### src/rtl/parallel_to_serial_tx_if.sv
`default_nettype none
// ============================================================================
// Module      : parallel_to_serial_tx_if
// Description : Valid/ready symbol handshake between a symbol producer and
//               the 10-bit serializer.
// Revision    : 1.0 - initial release
// ============================================================================
interface parallel_to_serial_tx_if #(
  parameter int DATA_WIDTH = 10
);
  logic [DATA_WIDTH-1:0] Tx_Data;
  logic                  Tx_Valid;
  logic                  Tx_Ready;

  // Producer side: presents symbols, observes buffer availability.
  modport master (
    output Tx_Data,
    output Tx_Valid,
    input  Tx_Ready
  );

  // Serializer side: consumes symbols, reports buffer availability.
  modport slave (
    input  Tx_Data,
    input  Tx_Valid,
    output Tx_Ready
  );
endinterface
`default_nettype wire

### src/rtl/parallel_to_serial_tx.sv
`default_nettype none
// ============================================================================
// Module      : parallel_to_serial_tx
// Description : LSB-first symbol serializer with a one-entry holding buffer,
//               idle-symbol gap fill, polarity inversion, electrical idle and
//               underrun flagging.
// Revision    : 1.0 - initial release
// ============================================================================
module parallel_to_serial_tx #(
  parameter int                    DATA_WIDTH  = 10,
  parameter logic [DATA_WIDTH-1:0] IDLE_SYMBOL = 10'h17C
) (
  input  logic                          Recovered_Bit_Clk,
  input  logic                          Rst_n,
  parallel_to_serial_tx_if.slave        bus,
  input  logic                          TxPolarity,
  input  logic                          TxElecIdle,
  output logic                          Ser_out,
  output logic                          Sym_Start,
  output logic                          Underrun
);

  localparam int              CNT_W    = (DATA_WIDTH > 1) ? $clog2(DATA_WIDTH) : 1;
  localparam logic [CNT_W-1:0] LAST_BIT = CNT_W'(DATA_WIDTH - 1);

  localparam logic [0:0] ELEC_IDLE = 1'b0;
  localparam logic [0:0] SEND      = 1'b1;

  logic [0:0]            state;
  logic [DATA_WIDTH-1:0] shift_reg;
  logic [CNT_W-1:0]      bit_cnt;
  logic [DATA_WIDTH-1:0] hold_reg;
  logic                  hold_valid;

  // Holding buffer capture, bit shifting and symbol-boundary sequencing.
  // The accept path only fires when the buffer is empty and the boundary
  // load only fires when it is full, so the two never collide on hold_valid.
  always_ff @(posedge Recovered_Bit_Clk or negedge Rst_n) begin
    if (!Rst_n) begin
      state      <= ELEC_IDLE;
      shift_reg  <= '0;
      bit_cnt    <= '0;
      hold_reg   <= '0;
      hold_valid <= 1'b0;
      Underrun   <= 1'b0;
    end else begin
      Underrun <= 1'b0;

      if (bus.Tx_Valid && !hold_valid) begin
        hold_reg   <= bus.Tx_Data;
        hold_valid <= 1'b1;
      end

      case (state)
        SEND: begin
          if (bit_cnt < LAST_BIT) begin
            shift_reg <= shift_reg >> 1;
            bit_cnt   <= bit_cnt + 1'b1;
          end else begin
            bit_cnt <= '0;
            if (TxElecIdle) begin
              // Held symbol stays buffered for when the link wakes up.
              state <= ELEC_IDLE;
            end else if (hold_valid) begin
              shift_reg  <= hold_reg;
              hold_valid <= 1'b0;
            end else begin
              shift_reg <= IDLE_SYMBOL;
              Underrun  <= 1'b1;
            end
          end
        end
        default: begin
          // Waking from electrical idle: idle fill here is not an underrun.
          if (!TxElecIdle) begin
            state   <= SEND;
            bit_cnt <= '0;
            if (hold_valid) begin
              shift_reg  <= hold_reg;
              hold_valid <= 1'b0;
            end else begin
              shift_reg <= IDLE_SYMBOL;
            end
          end
        end
      endcase
    end
  end

  // Outputs depend only on registers plus the static polarity control.
  assign bus.Tx_Ready = !hold_valid;
  assign Ser_out      = (state == SEND) ? (shift_reg[0] ^ TxPolarity) : 1'b0;
  assign Sym_Start    = (state == SEND) && (bit_cnt == '0);

endmodule
`default_nettype wire

### src/flat_wrapper.sv
// flat-port wrapper written by rule: the top's interface ports become plain ports
module parallel_to_serial_tx_flat 
#(
  parameter int                    DATA_WIDTH  = 10,
  parameter logic [DATA_WIDTH-1:0] IDLE_SYMBOL = 10'h17C
)
  (Recovered_Bit_Clk, Rst_n, TxPolarity, TxElecIdle, Ser_out, Sym_Start, Underrun, bus_Tx_Data, bus_Tx_Valid, bus_Tx_Ready);
  parallel_to_serial_tx_if #(.DATA_WIDTH(DATA_WIDTH)) bus_i ();
  input  logic Recovered_Bit_Clk;
  input  logic Rst_n;
  input  logic TxPolarity;
  input  logic TxElecIdle;
  output logic Ser_out;
  output logic Sym_Start;
  output logic Underrun;
  input wire logic [$bits(bus_i.Tx_Data)-1:0] bus_Tx_Data;
  input wire logic [$bits(bus_i.Tx_Valid)-1:0] bus_Tx_Valid;
  output wire logic [$bits(bus_i.Tx_Ready)-1:0] bus_Tx_Ready;
  assign bus_i.Tx_Data = bus_Tx_Data;
  assign bus_i.Tx_Valid = bus_Tx_Valid;
  assign bus_Tx_Ready = bus_i.Tx_Ready;
  parallel_to_serial_tx #(.DATA_WIDTH(DATA_WIDTH), .IDLE_SYMBOL(IDLE_SYMBOL)) u_core (.Recovered_Bit_Clk(Recovered_Bit_Clk), .Rst_n(Rst_n), .bus(bus_i), .TxPolarity(TxPolarity), .TxElecIdle(TxElecIdle), .Ser_out(Ser_out), .Sym_Start(Sym_Start), .Underrun(Underrun));
endmodule
### config.mk
export PLATFORM = asap7
export DESIGN_NAME = parallel_to_serial_tx_flat
export DESIGN_NICKNAME = d
export VERILOG_FILES = /design/src/rtl/parallel_to_serial_tx_if.sv /design/src/rtl/parallel_to_serial_tx.sv /design/src/flat_wrapper.sv
export SDC_FILE = /design/constraint.sdc
export NUM_CORES = 1
export LEC_CHECK = 0
export BUFFER_PORTS_ARGS = -buffer_cell BUFx3_ASAP7_75t_R
export CAP_MARGIN = 20
export CORE_UTILIZATION = 58
export CORNER = BC
export DETAILED_ROUTE_END_ITERATION = 8
export HOLD_SLACK_MARGIN = 10.0
export PLACE_DENSITY = 0.9
export SLEW_MARGIN = 20
export SYNTH_ARGS = -nofsm -noshare
export SYNTH_HDL_FRONTEND = slang
export SYNTH_SLANG_ARGS = --single-unit
### constraint.sdc
# times in ps, capacitances in fF
create_clock -name Recovered_Bit_Clk -period 150 [get_ports Recovered_Bit_Clk]
set_input_delay 15 -clock Recovered_Bit_Clk [delete_from_list [all_inputs] [get_ports Recovered_Bit_Clk]]
set_output_delay 15 -clock Recovered_Bit_Clk [all_outputs]
set_load 0.5 [all_outputs]
==> reports/qor.txt, run 1 <==
M4 Routed Length = 36 um
Area grow syn2layout = 34.9%
Final-report hold violation count = 0
Die extent in x = 8.02 um
Avg Cell Area, Syn = 0.162 um^2
Arrival time worst endpoint = 153 ps
Core ar. = 33.7 um^2
Cells after DPL = 216
Top Ports = 19
Setup WS post-layout = -17.8 ps
Global routing usage on M2 = 16.1%
CP cell instances = BUFx3 -> AND3x1 -> AND3x1 -> BUFx3
Root buf cell = BUFx2
Largest net degree at the start of global routing = 28
Die Ht = 8.02 um
M3 Usage GRT = 16.7%
Crit Path Max Fanout = 2
Sequential fraction of the synthesis area = 48.8%
Worst path slowest cell = DFFASRHQNx1
Wl on M2 = 125 um
Max-slew violations = 0
CTS max path bufs = 2
Maximum clock frequency = 5960 MHz
Tightest Pin Transition = 83.9 ps
Vias in the first global route = 1517
Worst slew margin = 73.8%
CTS H-tree depth = 1
Nets@finish = 232
RePlAce Congestion = 0.473
HP Class = in2reg
Total clock buffers created by CTS = 3
WP buf/inv = 2
Share of the synthesized area in the top cell type = 48.7%
Clk slew on worst S/H paths = 32 ps
Clock latency on the worst-skew pair = 37 ps
DRC = 0
Top cells by area, synth = DFFASRHQNx1 49%, AO31x2 7.8%, OA21x2 6.8%
Vias per inst = 5.94
Setup-failing EPs final = 2
Cell Pwr Density = 51300 nW/um^2
Unrepaired setup endpoints after global routing = true
Routed len/inst = 1.43 um
ANT nets after route = 0
Fin cells = 258
Most frequent cells in the layout = 34 x BUFx3, 30 x BUFx2, 27 x DFFASRHQNx1, 27 x TIEHIx1, 14 x OA21x2
Run status = finished, violations left
Number of max-cap violations = 0
Most common cell after layout, fill and taps aside = BUFx3
Worst EP required = 135 ps
Share of layout cells above drive strength 1 = 49.5%
Crit share post-route = 112%
Final core occ = 84.1%
Global-route usage over all layers = 7.57%
Synth Register Bits = 27
Area occupied by multi-input gates = 9.37 um^2
Most used routing layer = M3
IR drop worst, VDD = 15200 uV
Crit path max-delay family = flip-flops
Cell taking the most area after synthesis = DFFASRHQNx1
Minimum clock period = 168 ps
First-pass GRT wire length = 655 um
Standard-cell rows = 21
Crit. End Element = output port
Synth Instances = 130
Kind of critical path = reg2out
Startpoint Class = flop
FF+latch area = 10.2 um^2
Die area = 64.3 um^2
Fillers = 129
Vias = 1533
Leakage = 14.7 nW
Initial Util = 62.3%
Synth warn = 1
Routed WL = 370 um
Worst stage delay on the critical path = 49 ps
Cell variety after synth = 28
Synthesized area = 21.0 um^2
Clock Skew = 3.19 ps
DR WL M3 = 197 um
CTS tree = built
Initial detailed-routing violation count = 19
Hpwl dp = 248 um
GRT Residual Overflow = 0
Sink Count = 27
N_diodes = 0
Buffers on Ports = 18
Global routing M4 resource utilization = 1.76%
Failing checks = negative setup slack
DRT Pass-1 Iters = 2
-- metal layers --
layer  vias up  share of wire, %
M1         587                 -
M3         109                53
M6           0                 0
M5           0               3.0
M4          15               9.7
M2         822                34
M7           -                 0
-- area by class of cell --
cell class | instances | share of cell area (%)
repair buffers | 65 | 19.6
multi-input cells | 84 | 33.1
tie cells | 27 | 4.17
flip-flops and latches | 27 | 36.1
well taps | 42 | 4.33
inverters | 9 | 1.65
clock buffers | 4 | 1.03
-- through the flow --
stage	total power, mW	cell area, um^2	setup slack [ps]	setup TNS (ps)	hold WS [ps]
3_5_place_dp	1.22	24.8	1.75	0	22.3
5_1_grt	1.50	28.3	-23.3	-31.7	10.0
3_3_place_gp	1.21	24.8	5.50	0	22.0
4_1_cts	1.40	27.7	-17.1	-19.6	11.6
6_report	1.45	28.3	-17.8	-20.2	12.0
2_1_floorplan	1.13	22.1	15.7	0	-1.90
-- where the power goes --
group          internal (mW)  switching [mW]
sequential             0.439          0.0899
clock                 0.0360          0.0784
combinational          0.470           0.339
-- synth_stat cells --
cell type,number
OR2x2,1
OR3x1,4
OAI21x1,2
INVx5,1
OA21x2,14
AO21x1,5
OR4x1,1
AND3x1,12
NAND2x1,12
BUFx6f,3
BUFx5,1
AND2x2,9
XOR2x2,1
DFFASRHQNx1,27
OR5x1,1
AND4x1,1
XNOR2x2,1
AOI21x1,9
OA31x2,1
INVx2,1
BUFx3,1
BUFx2,4
AO31x2,7
AO32x1,1
NOR2x1,1
NAND2x2,1
INVx1,7
TIEHIx1,1
-- cells by family (layout without fill, tap and decap cells) --
family / Yosys count / count (layout) / share of synthesized area, %
AND/OR/NAND/NOR: 43 / 43 / 18.5
AO/OA/AOI/OAI: 39 / 39 / 24.4
flip-flops: 27 / 27 / 48.8
buffers and inverters: 18 / 78 / 6.67
XOR/XNOR: 2 / 2 / 1.53
other: 1 / 27 / 0.208
-- worst register-to-register path, delay by kind of cell, from the launching register on --
family          cells  stage delay (ps)
buf+inv             3               45
flops               1               48
xor+xnor            1               25
compound gates      1               18
-- final timing paths --
kind                                    start                 end  slack (ps)  cells past startpoint
max                         u_core.bit_cnt[0]           Sym_Start         -18                      4
min                            bus_Tx_Data[8]  u_core.hold_reg[8]          12                      4
max reg2reg                 u_core.bit_cnt[1]   u_core.bit_cnt[1]           3                      5
min reg2reg                u_core.hold_reg[7]  u_core.hold_reg[7]          50                      2
max in group asynchronous               Rst_n   u_core.bit_cnt[3]         111                      4
min in group asynchronous               Rst_n   u_core.hold_valid          19                      4
-- timing repair --
item | in CTS | in global routing
hold buffers | 26 | 0
endpoints found under the hold margin | 39 | 0
gates resized for setup | 0 | 5
pin swaps | 2 | 2
endpoints found under the setup margin | 8 | 11
setup buffers | 8 | 4
(Power assumes the default switching activity.)
==> run 2, diff against run 1 <==
--- a/config.mk
+++ b/config.mk
@@ -9,6 +9,7 @@
 export CAP_MARGIN = 20
 export CORE_UTILIZATION = 58
 export CORNER = BC
+export CTS_BUF_LIST = BUFx16f_ASAP7_75t_R
 export DETAILED_ROUTE_END_ITERATION = 8
 export HOLD_SLACK_MARGIN = 10.0
 export PLACE_DENSITY = 0.9
==> run 2 against run 1 <==
Against the previous run:
- final cell count shrank 5.0%
- global-route usage shrank 0.18 points
- first-iteration DRC count is the same
- the flow still finishes with violations (negative setup slack)
- core utilization shrank 1.5 points
- final area shrank 1.8%
- count of clock-buffer cells in the layout shrank 1
- clock power grew 150%
==> reports/qor.txt, run 2 (synthesis gave the netlist of run 1 again) <==
Cells after DPL = 216
Tightest Pin Transition = 84.1 ps
First-pass GRT wire length = 635 um
Fillers = 131
Top Ports = 19
DRC = 0
RePlAce Congestion = 0.473
Setup WS post-layout = -8.32 ps
Die extent in x = 8.02 um
Share of layout cells above drive strength 1 = 45.3%
Largest net degree at the start of global routing = 28
FF+latch area = 10.2 um^2
Unrepaired setup endpoints after global routing = true
Arrival time worst endpoint = 143 ps
Clock Skew = 1.90 ps
Sink Count = 27
Clk network pwr share = 17.6%
Switching Share = 32.9%
Vias in the first global route = 1433
Vias = 1474
Final Cell Area = 27.8 um^2
DRT Pass-1 Iters = 2
Worst slew margin = 73.7%
HP Class = in2reg
Run status = finished, violations left
CTS max path bufs = 2
Core ar. = 33.7 um^2
Gates resized, CTS repair = 0
Area grow syn2layout = 32.5%
M4 Routed Length = 35 um
Comb pwr share = 48.5%
Routed len/inst = 1.60 um
Final-report hold violation count = 0
WHS = 10.8 ps
Worst EP required = 135 ps
Cells on worst reg2reg path = 4
Global-route usage over all layers = 7.39%
Cell Area, Placed = 24.8 um^2
Minimum clock period = 158 ps
Clk slew on worst S/H paths = 10 ps
Vias per inst = 6.02
Area occupied by multi-input gates = 9.32 um^2
Crit share post-route = 106%
Hold Crit Depth = 3
Total clock buffers created by CTS = 3
Startpoint Class = flop
Fin cells = 245
Setup WS pre-CTS = 1.75 ps
Hpwl dp = 248 um
Crit. End Element = output port
Kind of critical path = reg2out
CP cell instances = BUFx3 -> AND3x1 -> AND3x1 -> BUFx3
CTS tree = built
Most common cell after layout, fill and taps aside = BUFx3
Sequential Power Share = 33.9%
Die Ht = 8.02 um
Wl on M2 = 134 um
Initial Util = 62.3%
Initial detailed-routing violation count = 19
Worst path slowest cell = DFFASRHQNx1
Sw power = 524 uW
Maximum clock frequency = 6320 MHz
Nets@finish = 219
Reg-to-reg setup timing slack = 3 ps
Clock latency on the worst-skew pair = 30 ps
GRT Residual Overflow = 0
IR drop worst, VDD = 18300 uV
Number of max-cap violations = 0
Root buf cell = BUFx16f
Standard-cell rows = 21
ANT nets after route = 0
Leakage = 14.8 nW
Die area = 64.3 um^2
Cell Pwr Density = 57200 nW/um^2
Worst stage delay on the critical path = 44 ps
DR WL M3 = 211 um
CTS H-tree depth = 1
Most frequent cells in the layout = 36 x BUFx3, 27 x DFFASRHQNx1, 27 x TIEHIx1, 15 x BUFx2, 14 x OA21x2
Int Pwr = 1.07 mW
Buffers on Ports = 18
Setup-failing EPs final = 1
Failing checks = negative setup slack
Max-slew violations = 0
N_diodes = 0
Routed WL = 393 um
Crit Path Max Fanout = 2
==> run 2: worst max-delay path: cells and delay by family, from the launching register on <==
kind / cells / cell delay (ps)
buffers and inverters: 2 / 29
DFF: 1 / 44
and+or+nand+nor: 2 / 40
==> run 2: final timing paths <==
check	from	to
hold reg to reg	u_core.hold_reg[7]	u_core.hold_reg[7]
setup reg to reg	u_core.bit_cnt[3]	u_core.shift_reg[5]
hold / removal	bus_Tx_Data[8]	u_core.hold_reg[8]
min in group asynchronous	Rst_n	u_core.hold_reg[6]
setup / recovery	u_core.bit_cnt[0]	Sym_Start
max in group asynchronous	Rst_n	u_core.bit_cnt[1]
==> run 2: stage by stage <==
stage	TNS (ps)	total power, mW	utilization [%]
6_report	-8.32	1.59	82.6
5_1_grt	-12.9	1.63	82.6
4_1_cts	-3.55	1.56	81.1
3_3_place_gp	0	1.21	73.8
3_5_place_dp	0	1.22	73.8
2_1_floorplan	0	1.13	-
==> run 2: layer usage <==
metal  global-route usage [%]  share of wire, %  vias to the layer above
M7                          0                 0                        -
M6                          0                 0                        0
M5                       2.17               2.8                        0
M4                       2.01               8.9                       15
M3                       16.2                54                       88
M2                       15.5                34                      810
M1                          -                 -                      561
==> run 2: layout make-up <==
cell class              instances  area share, %
tie cells                      27           4.25
well taps                      42           4.40
clock buffers                   3           3.46
multi-input cells              84           33.5
flip-flops and latches         27           36.8
repair buffers                 52           15.8
inverters                       9           1.68
clock inverters                 1          0.157
==> run 2: power by group through the flow <==
stage / clock network, mW / logic (mW) / registers, mW
4_1_cts: 0.279 / 0.738 / 0.537
3_5_place_dp: 0 / 0.680 / 0.543
3_3_place_gp: 0 / 0.664 / 0.542
5_1_grt: 0.288 / 0.802 / 0.545
2_1_floorplan: 0 / 0.598 / 0.532
6_report: 0.280 / 0.772 / 0.539
==> run 2: timing repair <==
action,4_1_cts,5_1_grt
setup buffers,6,4
hold buffers,13,2
cloned,0,0
pin swaps,1,2
endpoints found under the hold margin,38,2
endpoints found under the setup margin,1,11
==> run 3, diff against run 2 <==
--- a/config.mk
+++ b/config.mk
@@ -7,12 +7,12 @@
 export LEC_CHECK = 0
 export BUFFER_PORTS_ARGS = -buffer_cell BUFx3_ASAP7_75t_R
 export CAP_MARGIN = 20
-export CORE_UTILIZATION = 58
+export CORE_UTILIZATION = 60
 export CORNER = BC
 export CTS_BUF_LIST = BUFx16f_ASAP7_75t_R
 export DETAILED_ROUTE_END_ITERATION = 8
 export HOLD_SLACK_MARGIN = 10.0
-export PLACE_DENSITY = 0.9
+export PLACE_DENSITY = 0.92
 export SLEW_MARGIN = 20
 export SYNTH_ARGS = -nofsm -noshare
 export SYNTH_HDL_FRONTEND = slang
==> constraint.sdc (replaced) <==
# times in ps, capacitances in fF
create_clock -name Recovered_Bit_Clk -period 200 [get_ports Recovered_Bit_Clk]
set_input_delay 20 -clock Recovered_Bit_Clk [delete_from_list [all_inputs] [get_ports Recovered_Bit_Clk]]
set_output_delay 20 -clock Recovered_Bit_Clk [all_outputs]
set_load 0.5 [all_outputs]
==> run 3 against run 2 <==
Against the previous run:
- the run now ends clean
- highest routed layer unchanged
- sequential share of layout area rose by 2.4 points
- core utilization shrank 4.4 points
- combinational power down 40%
- largest cell class unchanged
- worst setup slack better by 38 ps
- routed wire length is 11% lower
- non-clock buffer count shrank 19
==> reports/qor.txt, run 3 (synthesis gave the netlist of run 1 again) <==
Cell Pwr Density = 42100 nW/um^2
Crit. End Element = output port
Hpwl dp = 242 um
IR drop worst, VDD = 26100 uV
Core ar. = 33.4 um^2
GRT Residual Overflow = 0
Kind of critical path = reg2out
Crit share post-route = 85.2%
HP Class = in2reg
Initial Util = 62.9%
Clock Skew = 1.71 ps
Setup-failing EPs final = 0
Tightest Pin Transition = 83.3 ps
Routed len/inst = 1.55 um
Worst EP required = 180 ps
CTS H-tree depth = 1
Post-CTS Setup Repair Bufs = 0
Clock latency on the worst-skew pair = 30 ps
Cell Area, Placed = 24.1 um^2
RePlAce Congestion = 0.479
ANT nets after route = 0
Arrival time worst endpoint = 150 ps
Global-route usage over all layers = 7.78%
Root buf cell = BUFx16f
Worst slew margin = 74.0%
Top Ports = 19
Total power = 1.10 mW
Final TNS setup = 0 ps
Vias per inst = 6.09
Vias in the first global route = 1379
Buffers on Ports = 18
Crit Path Max Fanout = 18
DRT Pass-1 Iters = 2
Final-report hold violation count = 0
Nets@finish = 200
Clk slew on worst S/H paths = 11 ps
CTS tree = built
Leakage = 12.9 nW
Share of layout cells above drive strength 1 = 39.7%
Fillers = 143
Run status = completed
Routed WL = 351 um
Total clock buffers created by CTS = 3
N_diodes = 0
Die area = 62.6 um^2
Die Ht = 7.92 um
Most frequent cells in the layout = 27 x DFFASRHQNx1, 27 x TIEHIx1, 19 x BUFx3, 14 x OA21x2, 14 x BUFx2
Largest net degree at the start of global routing = 24
Final Cell Area = 26.1 um^2
Max-slew violations = 0
First-pass GRT wire length = 604 um
Minimum clock period = 170 ps
Standard-cell rows = 21
Sink Count = 27
Maximum clock frequency = 5870 MHz
Area grow syn2layout = 24.4%
Startpoint Class = flop
CTS max path bufs = 2
Number of max-cap violations = 0
DRC = 0
Initial detailed-routing violation count = 18
Unrepaired setup endpoints after global routing = false
Vias = 1377
Final core occ = 78.2%
Die extent in x = 7.92 um
run 3: cell types whose count changed in the layout (fill, tap and decap cells not counted), sizes merged:
cell  change
BUF      -19
run 3: layout make-up:
type	count	area, um^2	share of cell area [%]
repair buffers	33	2.68	10.3
tie cells	27	1.18	4.52
multi-input cells	84	9.32	35.7
flip-flops and latches	27	10.2	39.2
clock buffers	3	0.962	3.69
inverters	9	0.467	1.79
clock inverters	1	0.0437	0.168
well taps	42	1.22	4.69
run 3: worst max-delay path, cell delays in order, from the launching register on:
cell and delay (ps):
DFFASRHQNx1 63, INVx5 23, AND3x1 22, BUFx3 12
run 3: path summary, 6_finish.rpt:
| check | start | endpoint | slack, ps | cells after the start |
|---|---|---|---|---|
| worst max-delay path | u_core.state | Sym_Start | 30 | 3 |
| worst min-delay path | bus_Tx_Data[5] | u_core.hold_reg[5] | 15 | 3 |
| worst max register to register | u_core.bit_cnt[1] | u_core.shift_reg[9] | 39 | 3 |
| worst min register to register | u_core.bit_cnt[2] | u_core.bit_cnt[2] | 46 | 1 |
| max in group asynchronous | Rst_n | u_core.hold_reg[0] | 142 | 4 |
| min in group asynchronous | Rst_n | u_core.shift_reg[0] | 19 | 3 |
run 3: per-layer routing:
layer	up-vias	routed length [um]	track usage [%]
M2	756	122	16.8
M7	-	0	0
M1	523	-	-
M4	16	33	2.41
M5	0	13	2.71
M6	0	0	0
M3	82	182	16.2
run 3: metrics by stage:
| stage | instances | hold slack (ps) | setup slack (ps) |
|---|---|---|---|
| finish | 226 | 15.3 | 29.6 |
| global route | 226 | 15.1 | 25.0 |
| CTS | 226 | 16.2 | 30.4 |
| detailed placement | 208 | 26.5 | 42.8 |
| global placement | 208 | 27.3 | 45.0 |
| floorplan | 156 | 3.10 | 65.7 |
run 3: where the power goes:
part	switching (mW)	total (mW)	internal, mW
sequential	0.0908	0.423	0.332
combinational	0.206	0.466	0.260
clock	0.0706	0.209	0.138
run 3: repair_timing:
action                                 CTS  global route
resized for setup                        0             0
endpoints found under the hold margin   38             0
hold buffers                            14             0
